==> src/rtl/weight_ram_ctrl.sv <==
// Weight RAM sequencer/arbiter: LFSR init sweep after reset or on request, then shares one RAM port.
// Define WCTRL_ROUND_ROBIN_EN for round-robin arbitration instead of fixed write priority.
module weight_ram_ctrl #(
  parameter int unsigned    DW    = 10,
  parameter int unsigned    AW    = 7,
  parameter int unsigned    DEPTH = 128,
  parameter logic [DW-1:0]  SEED  = 10'h1A5
) (
  input  logic          Clock,
  input  logic          Rst,
  input  logic          init_req,
  output logic          init_busy,
  output logic          init_done,
  input  logic          rd_req,
  input  logic [AW-1:0] rd_addr,
  output logic          rd_gnt,
  output logic          rd_valid,
  output logic [DW-1:0] rd_data,
  input  logic          wr_req,
  input  logic [AW-1:0] wr_addr,
  input  logic [DW-1:0] wr_data,
  output logic          wr_gnt,
  output logic [AW-1:0] ram_addr,
  output logic [DW-1:0] ram_d,
  output logic          ram_we,
  input  logic [DW-1:0] ram_q
);

  typedef enum logic [0:0] {StInit, StRun} state_e;

  localparam logic [AW-1:0] LastAddr = AW'(DEPTH - 1);

  state_e        state_q;
  logic [AW-1:0] cnt_q;
  logic [DW-1:0] lfsr_q;
  logic [AW-1:0] addr_q;
  logic          rd_valid_q;
  logic          init_done_q;
  logic          run_ok;
  logic          wr_pick;

  // No grants during the sweep nor in the cycle a new sweep is requested.
  assign run_ok = (state_q == StRun) && !init_req;

`ifdef WCTRL_ROUND_ROBIN_EN
  logic rr_last_q;  // 1: last grant went to the writer

  assign wr_pick = wr_req && (!rd_req || !rr_last_q);

  always_ff @(posedge Clock or negedge Rst) begin
    if (!Rst) begin
      rr_last_q <= 1'b0;
    end else if (wr_gnt) begin
      rr_last_q <= 1'b1;
    end else if (rd_gnt) begin
      rr_last_q <= 1'b0;
    end
  end
`else
  assign wr_pick = wr_req;
`endif

  assign wr_gnt = run_ok && wr_pick;
  assign rd_gnt = run_ok && rd_req && !wr_pick;

  // The address is held at its last value whenever the port is idle.
  always_comb begin
    ram_we   = 1'b0;
    ram_addr = addr_q;
    ram_d    = '0;
    if (state_q == StInit) begin
      ram_we   = 1'b1;
      ram_addr = cnt_q;
      ram_d    = lfsr_q;
    end else if (wr_gnt) begin
      ram_we   = 1'b1;
      ram_addr = wr_addr;
      ram_d    = wr_data;
    end else if (rd_gnt) begin
      ram_addr = rd_addr;
    end
  end

  always_ff @(posedge Clock or negedge Rst) begin
    if (!Rst) begin
      state_q     <= StInit;
      cnt_q       <= '0;
      lfsr_q      <= SEED;
      addr_q      <= '0;
      rd_valid_q  <= 1'b0;
      init_done_q <= 1'b0;
    end else begin
      addr_q      <= ram_addr;
      rd_valid_q  <= rd_gnt;
      init_done_q <= 1'b0;
      unique case (state_q)
        StInit: begin
          lfsr_q <= {lfsr_q[DW-2:0], lfsr_q[DW-1] ^ lfsr_q[DW-4]};
          cnt_q  <= cnt_q + 1'b1;
          if (cnt_q == LastAddr) begin
            state_q     <= StRun;
            init_done_q <= 1'b1;
          end
        end
        StRun: begin
          // LFSR keeps running state, so a re-sweep produces fresh weights.
          if (init_req) begin
            state_q <= StInit;
            cnt_q   <= '0;
          end
        end
        default: state_q <= StInit;
      endcase
    end
  end

  assign init_busy = (state_q == StInit);
  assign init_done = init_done_q;
  assign rd_valid  = rd_valid_q;
  assign rd_data   = ram_q;

endmodule

==> config.mk <==
export PLATFORM = ihp-sg13g2
export DESIGN_NAME = weight_ram_ctrl
export DESIGN_NICKNAME = d
export VERILOG_FILES = /design/src/rtl/weight_ram_ctrl.sv
export SDC_FILE = /design/constraint.sdc
export NUM_CORES = 1
export LEC_CHECK = 0
export ABC_AREA = 1
export BUFFER_PORTS_ARGS = -buffer_cell sg13g2_buf_2
export CORE_ASPECT_RATIO = 1.4
export CORE_MARGIN = 20
export CORE_UTILIZATION = 35
export DETAILED_ROUTE_END_ITERATION = 10
export SYNTH_ARGS = -nofsm -noshare
export SYNTH_HDL_FRONTEND = slang
export SYNTH_SLANG_ARGS = --single-unit
==> constraint.sdc <==
create_clock -name Clock -period 1.08 [get_ports Clock]
set_input_delay 0.108 -clock Clock [delete_from_list [all_inputs] [get_ports Clock]]
set_output_delay 0.108 -clock Clock [all_outputs]
set_load 0.1 [all_outputs]
# Word level (Yosys, flattened, before mapping)

Cells that the tools add are included.

Logic and storage cells: 30
Flip-flop bits (word level): 27

Bitwise logic cells: 2
Add/sub/neg operators: 1
Equal/unequal tests: 2
Reduce and logical (&&, ||, !) cells: 6
Mux-type cells: 13

Operators with widths:

| cell                                         | number |
|---|---|
| two-way mux 7 bit                            | 4 |
| two-way mux 10 bit                           | 2 |
| case mux 7 bit (2 select lines)              | 1 |
| adder 7 x 1 -> 7 bit, second input constant  | 1 |
| == test 7 bit, second input constant         | 1 |
| two-way mux 1 bit                            | 5 |
| logical AND 1 bit                            | 4 |
| logical NOT 1 bit                            | 2 |
| inequality test 2 bit, second input constant | 1 |
| case mux 1 bit (2 select lines)              | 1 |
| NOT 1 bit                                    | 1 |
| bitwise XOR 1 bit                            | 1 |

# Longest topological paths before layout

Gate-level depths: netlist (run 1).

Word-level depth: 7
Mapped depth: 7
Mapped depth without buffers: 7

# Worst setup path after synthesis (run 1)

No wires, ideal clock.

Path type: register to register
Start: reg state_q
End: reg addr_q[1]
Path buffers: 1
Clock period less this slack: 1.968 ns
Setup time: 0.356 ns
Slack: -0.888 ns
Cell stages (with the launch flop): 6
Arrival time: 1.612 ns
Cells stage by stage: dfrbpq_1 > buf_1 > nand2_2 > inv_1 > nand2_1 > o21ai_1

Longest elaborated chain between the ends: 6

Ends and longest elaborated chain:

| element                        | line | text |
|---|---|---|
| start: declaration             | 33   | `state_e state_q;` |
| start signal: assignment       | 86   | `state_q <= StInit;` |
| start signal: assignment       | 101  | `state_q <= StRun;` |
| start signal: assignment       | 108  | `state_q <= StInit;` |
| logical AND 1 bit              | 43   | `assign run_ok = (state_q == StRun) && !init_req;` |
| logical AND 1 bit (2 in a row) | 64   | `assign rd_gnt = run_ok && rd_req && !wr_pick;` |
| two-way mux 7 bit              | 79   | `end else if (rd_gnt) begin` |
| two-way mux 7 bit              | 75   | `end else if (wr_gnt) begin` |
| two-way mux 7 bit (*)          | 71   | `if (state_q == StInit) begin` |
| named net ram_addr[1]          | 23   | `output logic [AW-1:0] ram_addr,` |
| end signal: assignment         | 93   | `addr_q <= ram_addr;` |
| end: declaration               | 36   | `logic [AW-1:0] addr_q;` |

The timed path passes the listed nets; every way through them passes the cells marked *.
A chain may end at the register's enable or synchronous reset.

# Worst setup path in the final report (run 1)

Start: reg state_q
End: out ram_addr[4]

Longest elaborated chain between the ends: 6

Ends and longest elaborated chain:

| element                        | line |
|---|---|
| logical AND 1 bit              | 43 |
| logical AND 1 bit (2 in a row) | 64 |
| two-way mux 7 bit              | 79 |
| two-way mux 7 bit              | 75 |
| two-way mux 7 bit (*)          | 71 |
| end: declaration               | 23 |

Every way passes the cells marked *; elsewhere a longest branch is shown, timed or not.

==> results of run 1 <==
[worst reg2reg max path, delay by kind of cell (launching register included)]
| kind | cells | stage delay, ns |
|---|---|---|
| AO/OA/AOI/OAI | 1 | 0.07 |
| flip-flops | 1 | 0.20 |
| buffers and inverters | 6 | 0.48 |
| AND/OR/NAND/NOR | 3 | 0.22 |
[registers in the layout (all words and copies together) (netlist names)]
signal / cells
addr_q: 7
cnt_q: 7
init_done: 1
lfsr_q: 10
rd_valid: 1
state_q: 1
[through the flow]
stage / setup TNS, ns / util, %
2_1_floorplan: -7.60 / -
3_3_place_gp: 0 / 55.8
3_5_place_dp: 0 / 55.8
4_1_cts: -1.77 / 59.4
5_1_grt: -3.12 / 60.9
6_report: -1.68 / 60.9
[per-layer routing]
| layer | vias up | global-route usage (%) |
|---|---|---|
| Metal5 | - | 0 |
| Metal4 | 0 | 0.0309 |
| Metal3 | 21 | 8.32 |
| Metal2 | 579 | 13.2 |
| Metal1 | 701 | - |
[power groups by stage]
stage / Sequential (mW) / Combinational, mW / Clock, mW
6_report: 2.12 / 3.75 / 0.385
5_1_grt: 2.15 / 3.93 / 0.423
4_1_cts: 2.11 / 3.76 / 0.391
3_5_place_dp: 2.13 / 3.66 / 0
3_3_place_gp: 2.12 / 3.63 / 0
2_1_floorplan: 2.10 / 1.95 / 0
[logic make-up (layout without fill, tap and decap cells)]
| group | count (synthesis) | in the layout | synth area share (%) |
|---|---|---|---|
| AO/OA/AOI/OAI | 46 | 46 | 17.7 |
| XOR/XNOR | 1 | 1 | 0.582 |
| buffers and inverters | 45 | 114 | 11.8 |
| flip-flops | 27 | 27 | 53.0 |
| AND/OR/NAND/NOR | 52 | 52 | 16.9 |
[area by class of cell]
class                   instances  share of cell area (%)
repair buffers                 79                    38.9
inverters                      29                    4.08
clock buffers                   5                    1.77
multi-input cells              99                    22.7
clock inverters                 1                   0.133
flip-flops and latches         27                    32.4
[cells in the final DEF (no fill, tap or decap), drive strengths merged]
master	netlist	routed
nand3	6	6
nand2	28	28
nor2	10	10
buf	16	84
a22oi	6	6
nand2b	4	4
a21oi	13	13
a21o	4	4
xor2	1	1
nor2b	2	2
inv	29	30
nor3	1	1
dfrbpq	27	27
o21ai	23	23
nand4	1	1
[how the worst max path moves through the flow]
stage / slack, ns / depth (start not counted) / startpoint / to
after floorplan: -0.81 / 7 / state_q / addr_q[1]
after global placement: 0.07 / 6 / state_q / ram_d[2]
after detailed placement: 0.04 / 8 / state_q / ram_addr[3]
after CTS: -0.14 / 8 / state_q / ram_addr[4]
after global routing: -0.22 / 9 / state_q / ram_addr[6]
final: -0.15 / 8 / state_q / ram_addr[4]
[timing repair]
action                     4_1_cts  5_1_grt
setup endpoints to repair       19       20
setup buffers                    9        4
gates resized for setup         16       15
pin swaps                       10       10
==> flow_summary.ini, run 1 <==
[clocking]
clock-sinks = 27
cts_inserted_buffers = 5
clk_pin_slew_ns = 0.05
cts_hold_buf = 0
h-tree-depth = 2
worstSkewPairLatency_ns = 0.20
clockBufferDepth = 2
cts_tree = built
clock-root-buffer = buf_4

[logic_synthesis]
synth_cell_types = 21
synth_top_area_cell = dfrbpq_1
synthTopCellsByCount = 28 x inv_1, 27 x dfrbpq_1, 26 x nand2_1
synth_top_area_share_pct = 53.0
synth.cell_area_um2 = 2490
syn_area_per_cell_um2 = 14.6
yosys_warnings = 1
synth_most_common_cell = inv_1
ys_ff_latch = 27
synthesis.nets = 210
synthTopCellsByArea = dfrbpq_1 53%, o21ai_1 8.4%, nand2_1 7.6%
ys_seq_area_share_pct = 53.0
syn_inst = 171
ys.flop_type = dfrbpq_1

[worst_setup_path]
crit_slowest_cell = dfrbpq_2
cp-end-kind = output port
worstSetupStartpointType = register
crit_buf_inv = 4
r2r_cells = 10
worstSetupPathType = register to output port
arrival_ns = 1.12
crit_family = buffers and inverters
cp_max_fo = 6
crit_required_ns = 0.97
critPathMaxStageDelay_ns = 0.20
r2r_start = state_q
path_cells = inv_2, nor2_2, nand3_1, buf_4, buf_8, o21ai_1, nand2_2, buf_16
reg2reg_slack_ns = 0.02
r2r-end = addr_q[3]

[floorplan]
start_util_pct = 37.2
die_x_um = 111
coreArea_um2 = 6710
die_h_um = 140
taps = 0
io_pins = 72
rows = 25
dieArea_um2 = 15600

[place]
dp_cells = 225
placed_area_um2 = 3740
place_hpwl_mm = 4.72
place.port_buffers = 51
place_ws_ns = 0.0406
routabilityCongestion = 0.537

[power]
p_clk_share_pct = 6.2
p_comb_share_pct = 60.0
power_mw = 6.25
switching_power_mw = 2.38
p_sw_share_pct = 38.1
p_int_mw = 3.87
p_per_area_nw_per_um2 = 1530
leakage_nw = 212
pwr-share-seq_pct = 33.9
ir_worst_vdd_mv = 7.00

[cells_and_area]
antenna_cells = 0
drive_gt1_share_pct = 39.6
final_area_um2 = 4090
instances_no_fill = 240
area_delta_synth_final_pct = 63.9
multi_input_area_um2 = 929
fillCellCount = 340
nets = 280
seqCellArea_um2 = 1320

[sta]
timing_hold_violations_final = 0
drv_fanout = 0
setup_slack_ns = -0.149
worst_pin_slew_ns = 0.235
skew_ns = 0.00676
fin_crit_ns = 1.23
slew_headroom_pct = 90.6
finalCritPeriodShare_pct = 114
rsz0062_at_grt = yes
setup_viol = 17
hold_ws_ns = 0.136
fmax_mhz = 814
maxSlewViolCount = 0

[drt]
drtPass1Iterations = 4
drt-metal2-wl_mm = 3.39
highest_layer = Metal4
drc = 0
via_count = 1301
dr_wl_metal4_um = 98
antenna_left = 0
initialDrtViolationCount = 70
wl_per_cell_um = 24.8
wl_mm = 5.94
metal3_length_mm = 2.45
vias_per_cell = 5.42

[global_route]
grt_pass1_vias = 1344
gr-usage-all-layers_pct = 5.24
grt_start_max_net_pins = 9
overflow = 0
grt_pass1_wl_mm = 8.86
antenna_found_initial = 0

[status]
status = complete, but fails checks
violations = negative setup slack

[worst_hold_path]
min-delay-start = rd_addr[5]
hold_depth = 3
hold_class = primary input to register
min_to = addr_q[5]

[job]
maxCapViolCount = 0
Note: power is estimated with default switching activity, not from simulation.
==> run 2: changes to the inputs <==
Clock period 1.08 ns to 1 ns, I/O delays scaled along.
==> flow_summary.ini, run 2 (synthesis gave the netlist of run 1 again) <==
[sta]
fmax_mhz = 790
skew_ns = 0.00383
drv_fanout = 0
slew_headroom_pct = 91.1
timing_hold_violations_final = 0
worst_pin_slew_ns = 0.223
finalCritPeriodShare_pct = 127
setup_slack_ns = -0.266
setup_viol = 25
rsz0062_at_grt = yes
setup_tns_ns = -3.27
fin_crit_ns = 1.27
maxSlewViolCount = 0

[place]
place_hpwl_mm = 4.95
routabilityCongestion = 0.533
place.port_buffers = 51
place_ws_ns = -0.0280

[drt]
initialDrtViolationCount = 57
antenna_left = 0
wl_mm = 5.99
drt-metal2-wl_mm = 3.46
vias_per_cell = 5.28
drc = 0
wl_per_cell_um = 23.8
via_count = 1325
metal3_length_mm = 2.44
dr_wl_metal4_um = 86
drtPass1Iterations = 4

[worst_setup_path]
crit_family = buffers and inverters
cp-end-kind = output port
cp_max_fo = 4
crit_buf_inv = 4
critical_path.startpoint = state_q
path_cells = inv_2, nor2_2, nand3_1, buf_2, nand2b_1, nand2_1, o21ai_1, buf_2, buf_16
worstSetupPathType = register to output port
crit_slowest_cell = dfrbpq_2
worstSetupStartpointType = register
crit_required_ns = 0.90
arrival_ns = 1.17
critPathMaxStageDelay_ns = 0.20
crit_top_cell = buf_2
r2r_start = state_q

[clocking]
clock-sinks = 27
clock-root-buffer = buf_4
cts_inserted_buffers = 5
cts_tree = built
cts_hold_buf = 0
h-tree-depth = 2
clockBufferDepth = 2
worstSkewPairLatency_ns = 0.20
clk_pin_slew_ns = 0.05

[global_route]
grt_pass1_wl_mm = 9.12
grt_start_max_net_pins = 9
antenna_found_initial = 0
gr-usage-all-layers_pct = 5.44
grt_pass1_vias = 1390
overflow = 0

[cells_and_area]
nets = 291
final_common_cell = buf_2
area_delta_synth_final_pct = 66.0
antenna_cells = 0
seqCellArea_um2 = 1320
largest_reg_flops = 10
multi_input_area_um2 = 925
final_cell_mix = 37 x buf_2, 26 x inv_1, 26 x dfrbpq_1
fillCellCount = 351
largest_registers = lfsr_q x10, addr_q x7, cnt_q x7
top_register = lfsr_q
drive_gt1_share_pct = 37.8

[floorplan]
coreArea_um2 = 6710
start_util_pct = 37.2
rows = 25
die_h_um = 140
dieArea_um2 = 15600
die_x_um = 111
taps = 0
io_pins = 72

[job]
maxCapViolCount = 0

[worst_hold_path]
hold_class = primary input to async pin

[power]
leakage_nw = 204
ir_worst_vdd_mv = 32.7
p_per_area_nw_per_um2 = 1630

[status]
status = complete, but fails checks
violations = negative setup slack
## run 2: cell count changes in the layout (fill, tap and decap cells not counted), sizes merged
cell  delta
buf     +11
## run 2: repair_timing
item / CTS / global route
pin swaps: 10 / 8
endpoints found under the setup margin: 24 / 32
resized for setup: 24 / 13
setup buffers: 7 / 9
## run 2: final timing paths
kind / endpoint / slack [ns] / depth (start not counted)
setup / recovery: ram_addr[6] / -0.27 / 9
hold / removal: addr_q[2] / 0.11 / 1
setup reg to reg: addr_q[6] / -0.05 / 9
hold reg to reg: lfsr_q[7] / 0.30 / 2
max in group asynchronous: lfsr_q[0] / 0.60 / 2
min in group Clock: addr_q[5] / 0.12 / 3
## run 2: routing by layer
| metal | global-route usage [%] | share of wire, % | vias to the layer above |
|---|---|---|---|
| Metal1 | - | - | 724 |
| Metal4 | 0.0309 | 1.4 | 0 |
| Metal5 | 0 | 0 | - |
| Metal3 | 8.34 | 41 | 19 |
| Metal2 | 14.1 | 58 | 582 |
## run 2: stage by stage
stage | cells | hold WS, ns | utilization, % | power (mW) | cell area (µm²)
after detailed placement | 233 | 0.200 | 56.5 | 6.32 | 3790
after CTS | 246 | 0.112 | 60.5 | 6.79 | 4060
final | 251 | 0.112 | 61.7 | 6.77 | 4140
after global placement | 233 | 0.200 | 56.5 | 6.27 | 3790
after floorplan | 171 | 0.197 | - | 4.38 | 2530
after global routing | 251 | 0.106 | 61.7 | 7.02 | 4140
## run 2: report_power, final
group | total, mW | internal, mW | switching [mW]
Sequential | 2.28 | 2.13 | 0.154
Combinational | 4.06 | 1.87 | 2.20
Clock | 0.421 | 0.188 | 0.233
## run 2: cell type report
class                           instances  share of cell area (%)
Inverter                               29                    4.16
Multi-Input combinational cell         99                    22.3
Timing Repair Buffer                   90                    39.6
Clock buffer                            5                    1.75
Clock inverter                          1                   0.131
Sequential cell                        27                    32.0
==> run 3: changes to the inputs <==
Settings changed: ABC_AREA 1 to not set.
==> flow_summary.ini, run 3 <==
[status]
status = complete, but fails checks
violations = negative setup slack

[sta]
setup_viol = 19
hold_ws_ns = 0.142
setup_slack_ns = -0.204
worst_pin_slew_ns = 0.242
skew_ns = 0.00763
finalCritPeriodShare_pct = 120
maxSlewViolCount = 0
rsz0062_at_grt = yes
slew_headroom_pct = 90.3
fmax_mhz = 831
timing_hold_violations_final = 0
drv_fanout = 0
fin_crit_ns = 1.20

[logic_synthesis]
synthTopCellsByArea = dfrbpq_1 47%, a21o_1 7.2%, nor2b_1 3.9%
ys.flop_type = dfrbpq_1
synth_cell_types = 29
syn_inst = 169
synth.cell_area_um2 = 2810
ys_ff_latch = 27
syn_area_per_cell_um2 = 16.6
synth_top_area_cell = dfrbpq_1
synthTopCellsByCount = 27 x dfrbpq_1, 16 x a21o_1, 12 x nor2b_1
yosys_warnings = 1
synth_top_area_share_pct = 47.2
ys_seq_area_share_pct = 47.2
synthesis.nets = 208
synth_most_common_cell = dfrbpq_1

[floorplan]
die_h_um = 146
dieArea_um2 = 16900
rows = 27
taps = 0
die_x_um = 116
coreArea_um2 = 7690
start_util_pct = 36.5
io_pins = 72

[clocking]
cts_tree = built
clock-root-buffer = buf_4
h-tree-depth = 2
clockBufferDepth = 2
cts_hold_buf = 0
worstSkewPairLatency_ns = 0.20
clock-sinks = 27
cts_inserted_buffers = 5
clk_pin_slew_ns = 0.05

[worst_setup_path]
cp-end-kind = output port
crit_required_ns = 0.90
cp_max_fo = 5
crit_slowest_cell = or4_2
path_cells = nor2b_2, buf_2, buf_1, and3_1, or4_2, buf_16
worstSetupStartpointType = register
critPathMaxStageDelay_ns = 0.28
arrival_ns = 1.10
worstSetupPathType = register to output port

[drt]
drt-metal2-wl_mm = 3.07
drtPass1Iterations = 4
metal3_length_mm = 2.97
wl_mm = 6.14
antenna_left = 0
vias_per_cell = 5.60
dr_wl_metal4_um = 91
initialDrtViolationCount = 125
drc = 0
wl_per_cell_um = 23.8
via_count = 1444

[global_route]
overflow = 0
grt_pass1_wl_mm = 9.12
antenna_found_initial = 0
gr-usage-all-layers_pct = 4.99
grt_start_max_net_pins = 9
grt_pass1_vias = 1453

[cells_and_area]
final_cell_mix = 45 x buf_2, 30 x buf_1, 26 x dfrbpq_1
largest_reg_flops = 10
antenna_cells = 0
drive_gt1_share_pct = 40.3
fillCellCount = 407
largest_registers = lfsr_q x10, addr_q x7, cnt_q x7
area_delta_synth_final_pct = 56.8
final_common_cell = buf_2
final_util_pct = 57.2
top_register = lfsr_q
final_area_um2 = 4400
nets = 296

[job]
maxCapViolCount = 0

[place]
place.port_buffers = 51
placed_area_um2 = 4160
routabilityCongestion = 0.546
place_hpwl_mm = 5.01

[worst_hold_path]
hold_class = primary input to async pin

[power]
power_mw = 7.82
leakage_nw = 252
ir_worst_vdd_mv = 14.3
p_per_area_nw_per_um2 = 1780
run 3: worst paths after layout:
check / start / endpoint / slack [ns] / cells after the start
worst max-delay path: state_q / ram_addr[3] / -0.20 / 6
worst min-delay path: Rst / lfsr_q[1] / 0.14 / 1
worst max register to register: state_q / state_q / 0.07 / 6
worst min register to register: lfsr_q[5] / lfsr_q[5] / 0.29 / 2
max in group asynchronous: Rst / cnt_q[3] / 0.55 / 2
min in group Clock: ram_q[0] / rd_data[0] / 0.20 / 0
run 3: cells by family (layout without fill, tap and decap cells):
kind of cell	after synthesis	count (layout)	synth area share, %
and+or+nand+nor	73	73	25.4
xor gates and xnor gates	5	5	2.59
buffers and inverters	28	117	9.77
AOI/OAI and AO/OA	36	36	15.1
DFF	27	27	47.2
run 3: worst max-delay path, delay by kind of cell, from the launching register on:
kind / cells / cell delay, ns
DFF: 1 / 0.19
and+or+nand+nor: 3 / 0.45
buffers and inverters: 3 / 0.27
run 3: through the flow:
stage | setup TNS (ns) | std cells | setup slack, ns
after global placement | -0.0486 | 245 | -0.0107
after detailed placement | -0.223 | 245 | -0.0388
after CTS | -2.45 | 257 | -0.221
after global routing | -3.40 | 258 | -0.272
final | -2.15 | 258 | -0.204
after floorplan | -3.40 | 169 | -0.888
run 3: repair_timing:
action,CTS,global route
resized for setup,15,4
endpoints found under the setup margin,21,21
setup buffers,5,1
gates cloned,0,0
pin swaps,5,3
run 3: where the power goes:
part	switching [mW]	internal, mW
logic	2.54	2.52
clock network	0.228	0.210
registers	0.195	2.13
run 3: layout make-up:
class | instances | area, µm² | share of cell area [%]
clock inverter | 1 | 5.44 | 0.124
inverter | 7 | 50.8 | 1.16
timing repair buffer | 102 | 1670 | 38.0
sequential | 27 | 1320 | 30.1
clock buffer | 7 | 87.1 | 1.98
multi-input combinational | 114 | 1260 | 28.6
run 3: per-layer routing:
layer | vias up | global-route usage (%) | part of all wire (%)
Metal5 | - | 0 | 0
Metal4 | 0 | 0.0283 | 1.5
Metal3 | 16 | 8.72 | 48
Metal2 | 648 | 11.6 | 50
Metal1 | 780 | - | -
